This run uses the IHP SG13G2 PDK with a modified .lib file. The gates' delay, capacitance and power values were changed, so the results differ from those of the original IHP SG13G2. The other PDK files (.lef, .gds, wire RC) are unchanged.

### src/rtl/mips_mem_responder_if.sv
// mips_mem_responder_if: core memory bus plus boot-loader stream and core control
interface mips_mem_responder_if #(parameter int WIDTH = 8);
  logic             memread;
  logic             memwrite;
  logic [WIDTH-1:0] adr;
  logic [WIDTH-1:0] writedata;
  logic [WIDTH-1:0] memdata;
  logic             load_valid;
  logic [WIDTH-1:0] load_data;
  logic             load_last;
  logic             load_ready;
  logic             cpu_rst;
  logic             running;
  modport master (
    output memread, memwrite, adr, writedata, load_valid, load_data, load_last,
    input  memdata, load_ready, cpu_rst, running
  );
  modport slave (
    input  memread, memwrite, adr, writedata, load_valid, load_data, load_last,
    output memdata, load_ready, cpu_rst, running
  );
endinterface

### src/rtl/mips_mem_responder.sv
// mips_mem_responder: byte memory for the multicycle mips core with a boot-loader that holds the core in reset
module mips_mem_responder #(
  parameter int WIDTH       = 8,
  parameter int DEPTH       = 256,
  parameter int HOLD_CYCLES = 2
) (
  input logic clk,
  input logic rst,
  mips_mem_responder_if.slave bus
);
  localparam int AW = DEPTH > 1 ? $clog2(DEPTH) : 1;
  localparam int HW = HOLD_CYCLES > 1 ? $clog2(HOLD_CYCLES) : 1;
  typedef enum logic [1:0] {LOAD, HOLD, RUN} state_t;
  state_t           state;
  logic [AW-1:0]    load_ptr;
  logic [AW-1:0]    idx;
  logic [HW-1:0]    hold_cnt;
  logic [WIDTH-1:0] mem [DEPTH];
  logic             we;
  logic [AW-1:0]    waddr;
  logic [WIDTH-1:0] wdata;
  assign idx = bus.adr[AW-1:0];
  // Single write port shared by the loader (LOAD) and the core (RUN)
  always_comb begin
    we    = state == LOAD ? bus.load_valid : (state == RUN) && bus.memwrite;
    waddr = state == LOAD ? load_ptr : idx;
    wdata = state == LOAD ? bus.load_data : bus.writedata;
  end
  always_ff @(posedge clk)
    if (we) mem[waddr] <= wdata;
  // Read is combinational so the core sees pre-write data during a same-cycle write
  assign bus.memdata = (bus.running && bus.memread) ? mem[idx] : '0;
  always_ff @(posedge clk) begin
    if (rst) begin
      state          <= LOAD;
      load_ptr       <= '0;
      hold_cnt       <= '0;
      bus.cpu_rst    <= 1'b1;
      bus.running    <= 1'b0;
      bus.load_ready <= 1'b1;
    end else begin
      case (state)
        LOAD: if (bus.load_valid) begin
          load_ptr <= load_ptr + 1'b1;
          if (bus.load_last || load_ptr == AW'(DEPTH - 1)) begin
            state          <= HOLD;
            hold_cnt       <= '0;
            bus.load_ready <= 1'b0;
          end
        end
        HOLD: if (hold_cnt == HW'(HOLD_CYCLES - 1)) begin
          state       <= RUN;
          bus.cpu_rst <= 1'b0;
          bus.running <= 1'b1;
        end else begin
          hold_cnt <= hold_cnt + 1'b1;
        end
        RUN: ;
        default: state <= LOAD;
      endcase
    end
  end
endmodule

### src/flat_wrapper.sv
// flat-port wrapper written by rule: the top's interface ports become plain ports
module mips_mem_responder_flat 
#(
  parameter int WIDTH       = 8,
  parameter int DEPTH       = 256,
  parameter int HOLD_CYCLES = 2
)
  (clk, rst, bus_memread, bus_memwrite, bus_adr, bus_writedata, bus_load_valid, bus_load_data, bus_load_last, bus_memdata, bus_load_ready, bus_cpu_rst, bus_running);
  mips_mem_responder_if #(.WIDTH(WIDTH)) bus_i ();
  input logic clk;
  input logic rst;
  input wire logic [$bits(bus_i.memread)-1:0] bus_memread;
  input wire logic [$bits(bus_i.memwrite)-1:0] bus_memwrite;
  input wire logic [$bits(bus_i.adr)-1:0] bus_adr;
  input wire logic [$bits(bus_i.writedata)-1:0] bus_writedata;
  input wire logic [$bits(bus_i.load_valid)-1:0] bus_load_valid;
  input wire logic [$bits(bus_i.load_data)-1:0] bus_load_data;
  input wire logic [$bits(bus_i.load_last)-1:0] bus_load_last;
  output wire logic [$bits(bus_i.memdata)-1:0] bus_memdata;
  output wire logic [$bits(bus_i.load_ready)-1:0] bus_load_ready;
  output wire logic [$bits(bus_i.cpu_rst)-1:0] bus_cpu_rst;
  output wire logic [$bits(bus_i.running)-1:0] bus_running;
  assign bus_i.memread = bus_memread;
  assign bus_i.memwrite = bus_memwrite;
  assign bus_i.adr = bus_adr;
  assign bus_i.writedata = bus_writedata;
  assign bus_i.load_valid = bus_load_valid;
  assign bus_i.load_data = bus_load_data;
  assign bus_i.load_last = bus_load_last;
  assign bus_memdata = bus_i.memdata;
  assign bus_load_ready = bus_i.load_ready;
  assign bus_cpu_rst = bus_i.cpu_rst;
  assign bus_running = bus_i.running;
  mips_mem_responder #(.WIDTH(WIDTH), .DEPTH(DEPTH), .HOLD_CYCLES(HOLD_CYCLES)) u_core (.clk(clk), .rst(rst), .bus(bus_i));
endmodule
### config.mk
export PLATFORM = ihp-sg13g2
export DESIGN_NAME = mips_mem_responder_flat
export DESIGN_NICKNAME = d
export VERILOG_FILES = /design/src/rtl/mips_mem_responder_if.sv /design/src/rtl/mips_mem_responder.sv /design/src/flat_wrapper.sv
export SDC_FILE = /design/constraint.sdc
export NUM_CORES = 2
export LEC_CHECK = 0
export BUFFER_PORTS_ARGS = -buffer_cell sg13g2_buf_2
export CORE_ASPECT_RATIO = 0.8
export CORE_MARGIN = 18
export CORE_UTILIZATION = 45
export DETAILED_ROUTE_END_ITERATION = 16
export LIB_FILES = /design/modified/sg13g2_stdcell_typ_1p20V_25C.lib
export PLACE_DENSITY = 0.71
export SYNTH_ARGS = -nofsm -noshare
export SYNTH_HDL_FRONTEND = slang
export SYNTH_SLANG_ARGS = --single-unit
### constraint.sdc
create_clock -name clk -period 4.6 [get_ports clk]
set_input_delay 0.46 -clock clk [delete_from_list [all_inputs] [get_ports clk]]
set_output_delay 0.46 -clock clk [all_outputs]
set_load 0.02 [all_outputs]
### ihp-sg13g2_excerpts/config.mk
# Some lines of ihp-sg13g2/config.mk
# A value set with ?= is a default, which the design's own settings replace.
export DONT_USE_CELLS += \
sg13g2_lgcp_1 \
sg13g2_sighold \
sg13g2_slgcp_1 \
sg13g2_dfrbp_2
export MIN_ROUTING_LAYER    ?= Metal2
export MAX_ROUTING_LAYER    ?= Metal5
### ihp-sg13g2_excerpts/tech.lef
# Some lines of ihp-sg13g2/lef/sg13g2_tech.lef
LAYER Metal1
  TYPE ROUTING ;
  DIRECTION HORIZONTAL ;
  PITCH 0.42 ;
  WIDTH 0.16 ;
END Metal1
LAYER Metal2
  TYPE ROUTING ;
  DIRECTION VERTICAL ;
  PITCH 0.48 ;
  WIDTH 0.20 ;
END Metal2
LAYER Metal3
  TYPE ROUTING ;
  DIRECTION HORIZONTAL ;
  PITCH 0.42 ;
  WIDTH 0.20 ;
END Metal3
LAYER Metal4
  TYPE ROUTING ;
  DIRECTION VERTICAL ;
  PITCH 0.48 ;
  WIDTH 0.20 ;
END Metal4
LAYER Metal5
  TYPE ROUTING ;
  DIRECTION HORIZONTAL ;
  PITCH 0.42 ;
  WIDTH 0.20 ;
END Metal5
# Some lines of ihp-sg13g2/lef/sg13g2_stdcell.lef
SITE CoreSite
  CLASS CORE ;
  SIZE 0.48 BY 3.78 ;
END CoreSite
### ihp-sg13g2_excerpts/setRC.tcl
# Some lines of ihp-sg13g2/setRC.tcl
# kohm/um and pF/um, for estimates until the routed wires are extracted.
set_layer_rc -layer Metal2 -resistance 2.53519E-03 -capacitance 1.69121E-04
set_layer_rc -layer Metal3 -resistance 1.54329E-03 -capacitance 1.82832E-04
set_layer_rc -layer Metal4 -resistance 6.31424E-04 -capacitance 1.66454E-04
set_layer_rc -layer Metal5 -resistance 6.84051E-04 -capacitance 8.57431E-05
set_wire_rc -signal -resistance 2.07259E-03 -capacitance 1.73072E-04
set_wire_rc -clock -resistance 2.48603E-03 -capacitance 1.44812E-04
### ihp-sg13g2_excerpts/modified/cells.lib
/* Modified .lib (not the original IHP SG13G2 values) */
/* An excerpt, not the whole library; the values are the modified ones that the flow read. Cells:
   for some kinds of gate, the type with the most total area after synthesis. It also covers part of
   the worst setup path after synthesis. Some of that path's arcs have their delay table, with only
   the index points near the path's slews and loads. Where several tables fit an arc's edges, the
   slowest sets its delay; tables that set no delay on this path are left out. The other tables are
   samples, cut to their first index points. Other cells, attributes and tables are omitted. */
/* /design/modified/sg13g2_stdcell_typ_1p20V_25C.lib (modified) */
library (sg13g2_stdcell_typ_1p20V_25C) {
  delay_model : table_lookup;
  capacitive_load_unit (1,pf);
  leakage_power_unit : "1pW";
  time_unit : "1ns";
  voltage_unit : "1V";
  input_threshold_pct_fall : 50;
  input_threshold_pct_rise : 50;
  nom_voltage : 1.2;
  output_threshold_pct_fall : 50;
  output_threshold_pct_rise : 50;
  slew_lower_threshold_pct_fall : 20;
  slew_lower_threshold_pct_rise : 20;
  slew_upper_threshold_pct_fall : 80;
  slew_upper_threshold_pct_rise : 80;
  power_lut_template (POWER_7x7ds1) {
    variable_1 : input_transition_time;
    variable_2 : total_output_net_capacitance;
  }
  lu_table_template (TIMING_DELAY_7x7ds1) {
    variable_1 : input_net_transition;
    variable_2 : total_output_net_capacitance;
  }
  power_lut_template (passive_POWER_7x1ds1) {
    variable_1 : input_transition_time;
  }
  cell (sg13g2_a21oi_1) {
    area : 9.072;
    cell_leakage_power : 190.032;
    pin (Y) {
      direction : "output";
      function : "!((A1*A2)+B1)";
    }
    pin (A1) {
      direction : "input";
      capacitance : 0.00268239;
    }
    pin (A2) {
      direction : "input";
      capacitance : 0.00271405;
    }
    pin (B1) {
      direction : "input";
      capacitance : 0.00256168;
    }
  }
  cell (sg13g2_a221oi_1) {
    area : 14.5152;
    pin (Y) {
      direction : "output";
      function : "!((A1*A2)+(B1*B2)+C1)";
      timing () {
        related_pin : "A2";
        timing_sense : negative_unate;
        timing_type : combinational;
        when : "(A1 * B1 * !B2 * !C1)";
        cell_rise (TIMING_DELAY_7x7ds1) {
          index_1 ("0.0186, 0.0966");
          index_2 ("0.001, 0.0234");
          values ( \
            "0.151835, 0.407397", \
            "0.190577, 0.447748" \
          );
        }
      }
    }
    pin (A1) {
      direction : "input";
      capacitance : 0.00264023;
    }
    pin (A2) {
      direction : "input";
      capacitance : 0.0026722;
    }
    pin (B1) {
      direction : "input";
      capacitance : 0.00260283;
    }
    pin (B2) {
      direction : "input";
      capacitance : 0.00268833;
    }
    pin (C1) {
      direction : "input";
      capacitance : 0.00254175;
    }
  }
  cell (sg13g2_and2_1) {
    area : 9.072;
    cell_leakage_power : 309.623;
    pin (X) {
      direction : "output";
      function : "(A*B)";
      timing () {
        related_pin : "A";
        timing_sense : positive_unate;
        timing_type : combinational;
        cell_rise (TIMING_DELAY_7x7ds1) {
          index_1 ("0.0186, 0.0966, 0.174");
          index_2 ("0.001, 0.0234, 0.039");
          values ( \
            "0.0616567, 0.125626, 0.16627", \
            "0.0915931, 0.156468, 0.197041", \
            "0.111238, 0.176881, 0.217665" \
          );
        }
      }
    }
    pin (A) {
      direction : "input";
      capacitance : 0.00244086;
    }
    pin (B) {
      direction : "input";
      capacitance : 0.00243468;
    }
  }
  cell (sg13g2_buf_4) {
    area : 14.5152;
    pin (X) {
      direction : "output";
      function : "A";
      timing () {
        related_pin : "A";
        timing_sense : positive_unate;
        timing_type : combinational;
        cell_rise (TIMING_DELAY_7x7ds1) {
          index_1 ("0.0186, 0.0966");
          index_2 ("0.001, 0.0936");
          values ( \
            "0.094956, 0.196272", \
            "0.150833, 0.253734" \
          );
        }
      }
    }
    pin (A) {
      direction : "input";
      capacitance : 0.00285066;
    }
  }
  cell (sg13g2_buf_8) {
    area : 23.5872;
    cell_leakage_power : 1039.04;
    pin (X) {
      direction : "output";
      function : "A";
      timing () {
        related_pin : "A";
        timing_sense : positive_unate;
        timing_type : combinational;
        cell_rise (TIMING_DELAY_7x7ds1) {
          index_1 ("0.0186, 0.0966, 0.174");
          index_2 ("0.001, 0.1872");
          values ( \
            "0.0748663, 0.172473", \
            "0.125529, 0.224711", \
            "0.15849, 0.260303" \
          );
        }
      }
    }
    pin (A) {
      direction : "input";
      capacitance : 0.00659565;
    }
  }
  cell (sg13g2_dfrbpq_1) {
    area : 48.9888;
    cell_leakage_power : 1143.56;
    pin (Q) {
      direction : "output";
      function : "IQ";
      timing () {
        related_pin : "CLK";
        timing_sense : non_unate;
        timing_type : rising_edge;
        cell_rise (TIMING_DELAY_7x7ds1) {
          index_1 ("0.0186, 0.0966, 0.174");
          index_2 ("0.001, 0.0234, 0.039");
          values ( \
            "0.146933, 0.208263, 0.24898", \
            "0.18225, 0.24412, 0.284946", \
            "0.206379, 0.268135, 0.308951" \
          );
        }
      }
    }
    pin (CLK) {
      direction : "input";
      capacitance : 0.00285277;
      internal_power () {
        rise_power (passive_POWER_7x1ds1) {
          index_1 ("0.0186, 0.0966");
          values ( \
            "0.0148027, 0.0142851" \
          );
        }
      }
    }
    pin (D) {
      direction : "input";
      capacitance : 0.00146221;
    }
    pin (RESET_B) {
      direction : "input";
      capacitance : 0.00523926;
    }
    ff (IQ,IQN) {
      clear : "RESET_B'";
      clocked_on : "CLK";
      next_state : "D";
    }
  }
  cell (sg13g2_inv_1) {
    area : 5.4432;
    cell_leakage_power : 112.146;
    pin (Y) {
      direction : "output";
      function : "!(A)";
      timing () {
        related_pin : "A";
        timing_sense : negative_unate;
        timing_type : combinational;
        cell_rise (TIMING_DELAY_7x7ds1) {
          index_1 ("0.0186, 0.0966, 0.174");
          index_2 ("0.001, 0.0234, 0.039");
          values ( \
            "0.0207703, 0.0857459, 0.129418", \
            "0.0402317, 0.128653, 0.174065", \
            "0.0499539, 0.16264, 0.213349" \
          );
        }
      }
    }
    pin (A) {
      direction : "input";
      capacitance : 0.00212191;
    }
  }
  cell (sg13g2_mux4_1) {
    area : 38.1024;
    cell_leakage_power : 613.767;
    pin (X) {
      direction : "output";
      function : "(A0*(!S0*!S1))+(A1*(S0*!S1))+(A2*(!S0*S1))+(A3*(S0*S1))";
      timing () {
        related_pin : "A3";
        timing_sense : positive_unate;
        timing_type : combinational;
        cell_fall (TIMING_DELAY_7x7ds1) {
          index_1 ("0.0186, 0.0966");
          index_2 ("0.001, 0.0234, 0.039");
          values ( \
            "0.173362, 0.255117, 0.295558", \
            "0.20425, 0.285862, 0.326564" \
          );
        }
      }
      timing () {
        related_pin : "S0";
        timing_sense : negative_unate;
        timing_type : combinational;
        when : "(A2 * !A3 * S1)";
        cell_fall (TIMING_DELAY_7x7ds1) {
          index_1 ("0.0966, 0.174");
          index_2 ("0.001, 0.0234, 0.039");
          values ( \
            "0.236772, 0.318383, 0.359121", \
            "0.262282, 0.343804, 0.384099" \
          );
        }
      }
      internal_power () {
        related_pin : "S1";
        rise_power (POWER_7x7ds1) {
          index_1 ("0.0186, 0.0966, 0.174");
          index_2 ("0.001, 0.0234, 0.039");
          values ( \
            "0.00870067, 0.00905073, 0.0091042", \
            "0.00904395, 0.00946796, 0.0094958", \
            "0.00936213, 0.00968283, 0.00976707" \
          );
        }
      }
    }
    pin (A0) {
      direction : "input";
      capacitance : 0.00264328;
    }
    pin (A1) {
      direction : "input";
      capacitance : 0.00262175;
    }
    pin (A2) {
      direction : "input";
      capacitance : 0.002642;
    }
    pin (A3) {
      direction : "input";
      capacitance : 0.00270067;
    }
    pin (S0) {
      direction : "input";
      capacitance : 0.00783634;
    }
    pin (S1) {
      direction : "input";
      capacitance : 0.00476715;
    }
  }
  cell (sg13g2_nand2_1) {
    area : 7.2576;
    cell_leakage_power : 129.993;
    pin (Y) {
      direction : "output";
      function : "!(A*B)";
      timing () {
        related_pin : "A";
        timing_sense : negative_unate;
        timing_type : combinational;
        cell_rise (TIMING_DELAY_7x7ds1) {
          index_1 ("0.0186, 0.0966");
          index_2 ("0.001, 0.0234, 0.039");
          values ( \
            "0.0265801, 0.101627, 0.152212", \
            "0.0511356, 0.15153, 0.20392" \
          );
        }
      }
    }
    pin (A) {
      direction : "input";
      capacitance : 0.00239532;
    }
    pin (B) {
      direction : "input";
      capacitance : 0.00247184;
    }
  }
  cell (sg13g2_nor2_1) {
    area : 7.2576;
    cell_leakage_power : 188.236;
    pin (Y) {
      direction : "output";
      function : "!(A+B)";
      timing () {
        related_pin : "A";
        timing_sense : negative_unate;
        timing_type : combinational;
        cell_rise (TIMING_DELAY_7x7ds1) {
          index_1 ("0.0186, 0.0966");
          index_2 ("0.001, 0.0234");
          values ( \
            "0.0457232, 0.18848", \
            "0.0715156, 0.222404" \
          );
        }
      }
    }
    pin (A) {
      direction : "input";
      capacitance : 0.00264539;
    }
    pin (B) {
      direction : "input";
      capacitance : 0.00253958;
    }
  }
  cell (sg13g2_o21ai_1) {
    area : 9.072;
    cell_leakage_power : 153.234;
    pin (Y) {
      direction : "output";
      function : "!((A1+A2)*B1)";
      timing () {
        related_pin : "A2";
        timing_sense : negative_unate;
        timing_type : combinational;
        cell_fall (TIMING_DELAY_7x7ds1) {
          index_1 ("0.0966, 0.174");
          index_2 ("0.001, 0.0234");
          values ( \
            "0.0863405, 0.232863", \
            "0.103874, 0.27276" \
          );
        }
      }
      internal_power () {
        related_pin : "B1";
        rise_power (POWER_7x7ds1) {
          index_1 ("0.0186, 0.0966");
          index_2 ("0.001, 0.0234, 0.039");
          values ( \
            "0.00198506, 0.00258703, 0.00257809", \
            "0.00180529, 0.00231037, 0.00235605" \
          );
        }
      }
    }
    pin (A1) {
      direction : "input";
      capacitance : 0.00256238;
    }
    pin (A2) {
      direction : "input";
      capacitance : 0.00253886;
    }
    pin (B1) {
      direction : "input";
      capacitance : 0.00243932;
    }
  }
  cell (sg13g2_or3_1) {
    area : 12.7008;
    cell_leakage_power : 226.777;
    pin (X) {
      direction : "output";
      function : "(A+B+C)";
      timing () {
        related_pin : "A";
        timing_sense : positive_unate;
        timing_type : combinational;
        cell_rise (TIMING_DELAY_7x7ds1) {
          index_1 ("0.0186, 0.0966, 0.174");
          index_2 ("0.001, 0.0234");
          values ( \
            "0.0800499, 0.163924", \
            "0.130748, 0.215111", \
            "0.165216, 0.250934" \
          );
        }
      }
    }
    pin (A) {
      direction : "input";
      capacitance : 0.00228292;
    }
    pin (B) {
      direction : "input";
      capacitance : 0.00222431;
    }
    pin (C) {
      direction : "input";
      capacitance : 0.00211471;
    }
  }
  cell (sg13g2_tiehi) {
    area : 7.2576;
    cell_leakage_power : 70.26;
    pin (L_HI) {
      direction : "output";
      function : "1";
    }
  }
  cell (sg13g2_xnor2_1) {
    area : 14.5152;
    cell_leakage_power : 309.68;
    pin (Y) {
      direction : "output";
      function : "!(A^B)";
      timing () {
        related_pin : "A";
        timing_sense : non_unate;
        timing_type : combinational;
        cell_rise (TIMING_DELAY_7x7ds1) {
          index_1 ("0.0186, 0.0966, 0.174");
          index_2 ("0.001, 0.0234, 0.039");
          values ( \
            "0.0897536, 0.307585, 0.455973", \
            "0.135197, 0.360662, 0.50965", \
            "0.163428, 0.406506, 0.556781" \
          );
        }
      }
    }
    pin (A) {
      direction : "input";
      capacitance : 0.00618397;
    }
    pin (B) {
      direction : "input";
      capacitance : 0.00559714;
    }
  }
}
Results with the modified .lib:
# Cells and area after synthesis, for the excerpt's cell types
[synth_cell_usage] cell_type="dfrbpq_1" count=2062 total_area_um2=101014.9
[synth_cell_usage] cell_type="mux4_1" count=499 total_area_um2=19013.1
[synth_cell_usage] cell_type="o21ai_1" count=992 total_area_um2=8999.4
[synth_cell_usage] cell_type="nand2_1" count=1153 total_area_um2=8368.0
[synth_cell_usage] cell_type="buf_8" count=327 total_area_um2=7713.0
[synth_cell_usage] cell_type="a21oi_1" count=645 total_area_um2=5851.4
[synth_cell_usage] cell_type="nor2_1" count=687 total_area_um2=4986.0
[synth_cell_usage] cell_type="buf_4" count=288 total_area_um2=4180.4
[synth_cell_usage] cell_type="a221oi_1" count=46 total_area_um2=667.7
[synth_cell_usage] cell_type="and2_1" count=51 total_area_um2=462.7
[synth_cell_usage] cell_type="inv_1" count=17 total_area_um2=92.5
[synth_cell_usage] cell_type="or3_1" count=7 total_area_um2=88.9
[synth_cell_usage] cell_type="xnor2_1" count=6 total_area_um2=87.1
[synth_cell_usage] cell_type="tiehi" count=1 total_area_um2=7.3
[synth_cell_usage] cell_type="other types (24)" count=1519 total_area_um2=22437.3
[synth_cell_usage] cell_type="total" count=8300 total_area_um2=183969.7

# Slew, load and delay along the worst setup path after synthesis
# No wires, ideal clock.
[synth_launch] kind="in2out" input_arrival_ns=0.4600
[synth_path_arcs] cell_type="buf_8" pins="A -> X" edge_in_out="rise -> rise" in_slew_ns=0.0000 fanout=7 load_cap_pF=0.0299 cell_delay_ns=0.0779 t_out_ns=0.5379
[synth_path_arcs] cell_type="buf_8" pins="A -> X" edge_in_out="rise -> rise" in_slew_ns=0.0368 fanout=6 load_cap_pF=0.0290 cell_delay_ns=0.1015 t_out_ns=0.6393
[synth_path_arcs] cell_type="buf_4" pins="A -> X" edge_in_out="rise -> rise" in_slew_ns=0.0384 fanout=8 load_cap_pF=0.0586 cell_delay_ns=0.1724 t_out_ns=0.8118
[synth_path_arcs] cell_type="buf_8" pins="A -> X" edge_in_out="rise -> rise" in_slew_ns=0.0994 fanout=8 load_cap_pF=0.0616 cell_delay_ns=0.1590 t_out_ns=0.9708
[synth_path_arcs] cell_type="buf_4" pins="A -> X" edge_in_out="rise -> rise" in_slew_ns=0.0625 fanout=8 load_cap_pF=0.0747 cell_delay_ns=0.2078 t_out_ns=1.1786
[synth_path_arcs] cell_type="mux4_1" pins="S0 -> X" edge_in_out="rise -> fall" in_slew_ns=0.1202 fanout=1 load_cap_pF=0.0027 cell_delay_ns=0.2506 t_out_ns=1.4292
[synth_path_arcs] cell_type="mux4_1" pins="A3 -> X" edge_in_out="fall -> fall" in_slew_ns=0.0385 fanout=1 load_cap_pF=0.0026 cell_delay_ns=0.1872 t_out_ns=1.6163
[synth_path_arcs] cell_type="a221oi_1" pins="A2 -> Y" edge_in_out="fall -> rise" in_slew_ns=0.0392 fanout=1 load_cap_pF=0.0027 cell_delay_ns=0.1813 t_out_ns=1.7976
[synth_path_arcs] cell_type="o21ai_1" pins="A2 -> Y" edge_in_out="rise -> fall" in_slew_ns=0.1388 fanout=1 load_cap_pF=0.0200 cell_delay_ns=0.2305 t_out_ns=2.0281
[synth_path_end] t_arrival_ns=2.0281 required_ns=4.1400 setup_slack_ns=2.1119

Results with the modified .lib:
==> key figures <==
STA
  • Slew Limit Fails: 0
  • Slew HR: 0.496
  • Final hold vios: 0
  • Fmax: 225 MHz
  • Setup TNS: 0 ns
  • Crit path time final: 4.44 ns
  • # setup viols final: 0
  • Max-fanout violation count: 1
  • Worst Skew: 0.0177 ns
  • Final period util: 0.965
  • Worst slew pin tran: 1.26 ns
  • RSZ-0062 raised after global routing: true

Setup path
  • Reg-to-reg setup timing slack: 0.45 ns
  • Worst path cell trace: buf_2 -> buf_2 -> buf_1 -> buf_1 -> mux4_1 -> o21ai_1 -> nor4_1 -> or4_1 -> nand3_1 -> o21ai_1 -> buf_1 -> buf_2
  • Critical Path RT: 4.14 ns
  • Crit path DAT: 3.98 ns
  • Slowest-stage cell, CP: nor4_1
  • Worst Reg-to-Reg Cells: 11
  • RR Endpoint: u_core.mem[112][6]
  • Crit path to: bus_memdata[5]
  • Crit Path Max Fanout: 8
  • Crit Reg-Reg Startpoint: u_core.state[1]
  • Nature of the critical path startpoint: input pin
  • Setup CP Type: input pin to output port
  • CP startpoint: bus_adr[3]
  • Slowest stage delay, CP: 0.52 ns
  • CP endpoint kind: output port

Placed design
  • Placed Cells: 10600
  • RD Place Congestion: 0.559
  • Dpl hpwl: 342000 um
  • PortBufs: 40

GRT
  • Initial antenna violation count: 7
  • Grt total ovfl: 0
  • Largest net degree at the start of global routing: 9
  • First-pass GRT wire length: 618000 um
  • GRT Util Overall: 0.119
  • Vias in the first global route: 71700

Die
  • Row cnt: 151
  • Die Height: 608 um
  • Die X: 751 um
  • Die area: 456000 um2
  • # IOs: 41
  • Placeable Area: 408000 um2
  • Initial cell density of the core: 0.451
  • Tap Cells: 0

Clock network
  • CTS Buf Count: 331
  • H-tree depth: 6
  • CTS tree: done
  • Number of setup buffers added after CTS: 0
  • CTS Sinks: 2062
  • Worst skew pair latency: 0.57 ns
  • Worst-path clk slew: 0.03 ns
  • Largest buffer count on any clock path: 4
  • Root Buffer: buf_16

Cells and area
  • Synth-to-layout area growth: 12.3%
  • Non-Filler Instances: 11000
  • Proportion of layout cells with a drive suffix above 1: 0.0561
  • Nets: 11000

Drt
  • WL final: 438000 um
  • WL Metal2: 199000 um
  • Antenna-violating nets left: 0
  • Vias per std cell: 6.45
  • Metal3 wire length: 209000 um
  • Vias: 70700
  • Initial DRC Count: 4508
  • TritonRoute pass-1 iters: 6
  • Post-route DRC: 0
  • Per-cell routed wire length: 39.9 um
  • Routed wl Metal4: 24800 um

Yosys
  • Mapped Area: 184000 um2
  • Post-synthesis cell type count: 38
  • Ys flop type: dfrbpq_1
  • Sequential cell area fraction in the yosys report: 0.549
  • Yosys top cell by area: dfrbpq_1
  • Synthesized area per cell: 22.2 um2
  • Yosys reg bits: 2062
  • Post-Syn Instances: 8300
  • Post-synth top area share: 0.549
  • Top cells by area, synth: dfrbpq_1, mux4_1, mux2_1, o21ai_1, nand2_1
  • Warnings from Yosys: 1

Power
  • P_int: 48.2 mW
  • Peak VDD IR: 7260 uV
  • Power per cell area: 267 nW/um2
  • Comb pwr share: 0.050
  • Leakage power total: 18200 nW
  • Sw Share: 0.127
  • Net load switching power: 7.02 mW
  • Clock power frac: 0.340
  • Reg power frac: 0.610

Status
  • Outcome: complete, but fails checks
  • Violated checks: fanout limit

Min path
  • Hold WC Path Type: input pin to flip-flop

Flow run
  • Max-Cap Viols: 0
[cells in the final DEF, fill, tap and decap left out, types with 7 or more instances in the layout]
| cell | instances |
|---|---|
| or3_1 | 7 |
| nor2_2 | 7 |
| mux4_1 | 499 |
| buf_2 | 179 |
| a221oi_1 | 46 |
| buf_1 | 1069 |
| and2_1 | 51 |
| a21o_1 | 11 |
| nor2_1 | 686 |
| nor3_1 | 35 |
| buf_8 | 9 |
| nand4_1 | 26 |
| inv_1 | 16 |
| a22oi_1 | 84 |
| nor2b_2 | 12 |
| nand2_2 | 35 |
| or2_1 | 9 |
| dfrbpq_1 | 2062 |
| nand2b_1 | 64 |
| nand2_1 | 1153 |
| nand3_1 | 50 |
| a21oi_1 | 645 |
| antennanp | 7 |
| buf_16 | 345 |
| nor2b_1 | 77 |
| o21ai_1 | 992 |
| nor4_1 | 27 |
| mux2_1 | 650 |
| buf_4 | 14 |
| tiehi | 2062 |
[flip-flops by register name, indices dropped and copies added, names as in the netlist]
| name | flops |
|---|---|
| u_core.load_ptr | 8 |
| u_core.hold_cnt | 1 |
| u_core.mem | 2048 |
| u_core.bus.cpu_rst | 1 |
| u_core.state | 2 |
| u_core.bus.running | 1 |
| u_core.bus.load_ready | 1 |
[Yosys cell counts, types with 3 or more instances]
cell and number:
a21o_1 11, dfrbpq_1 2062, nor2_1 687, nor3_1 36
or2_1 9, nand2_2 35, and2_1 51, buf_2 289
buf_4 288, o21ai_1 992, or3_1 7, nand3b_1 3
nor2_2 6, nor4_1 29, nor2b_2 11, buf_16 65
xnor2_1 6, buf_1 55, mux4_1 499, a221oi_1 46
a21oi_1 645, buf_8 327, inv_1 17, a21oi_2 5
nand3_1 50, nand4_1 26, nand2b_1 65, nor2b_1 78
a22oi_1 84, nand2_1 1153, mux2_1 650, or4_1 5
[worst min-delay path by stage]
stage	startpoint	to	slack [ns]	cells after the start
2_1_floorplan	u_core.mem[36][0]	u_core.mem[36][0]	0.26	2
3_3_place_gp	u_core.mem[128][7]	u_core.mem[128][7]	0.28	2
3_5_place_dp	u_core.mem[132][7]	u_core.mem[132][7]	0.28	2
4_1_cts	bus_load_last	u_core.hold_cnt	0.11	4
5_1_grt	bus_load_last	u_core.hold_cnt	0.19	4
6_report	bus_load_last	u_core.hold_cnt	0.27	4
[cell families after synthesis]
kind of cell | synth area share
compound gates | 0.0905
xor+xnor | 0.000631
buf+inv | 0.0976
flops | 0.549
mux | 0.167
other cells | 0.0000394
simple gates | 0.0947
[cell type report]
type	instances	area (um2)
fill	21500	201000
sequential	2062	101000
multi-input combinational	5195	65000
clock buffer	346	15700
tie	2062	15000
timing repair buffer	1271	9790
inverter	18	102
antenna	7	38.1
[repair_timing]
item                                    CTS  global route
hold buffers                              1             0
cloned                                    0             0
endpoints found under the hold margin     4             0
pin swaps                                 5             5
resized for setup                        24            28
endpoints found under the setup margin    4             4
[worst max-delay path, delay by kind of cell]
family | cells | cell delay [ns]
buffers and inverters | 6 | 1.77
and+or+nand+nor | 3 | 0.96
muxes | 1 | 0.28
AOI/OAI and AO/OA | 2 | 0.50
[metrics by stage]
| stage | power [mW] | instance area (um2) | util | hold slack, ns | worst slack (ns) |
|---|---|---|---|---|---|
| finish | 55.3 | 207000 | 0.507 | 0.272 | 0.159 |
| global route | 56.0 | 207000 | 0.507 | 0.190 | -0.0226 |
| CTS | 55.1 | 206000 | 0.506 | 0.110 | -0.158 |
| detailed placement | 36.7 | 191000 | 0.468 | 0.282 | -0.536 |
| global placement | 36.6 | 191000 | 0.468 | 0.276 | -0.600 |
| floorplan | 36.0 | 199000 | - | 0.264 | 2.11 |
[power groups by stage]
stage               clock (mW)  combinational [mW]  sequential [mW]
global route              19.3                2.93             33.7
CTS                       18.7                2.68             33.7
floorplan                    0                1.99             34.0
detailed placement           0                2.66             34.1
global placement             0                2.62             34.0
finish                    18.8                2.77             33.7
[metal layers]
| metal | global-route usage | share of wire |
|---|---|---|
| Metal5 | 0.00427 | 0.011 |
| Metal4 | 0.00970 | 0.057 |
| Metal2 | 0.257 | 0.45 |
| Metal3 | 0.209 | 0.48 |
(Power assumes the default switching activity.)
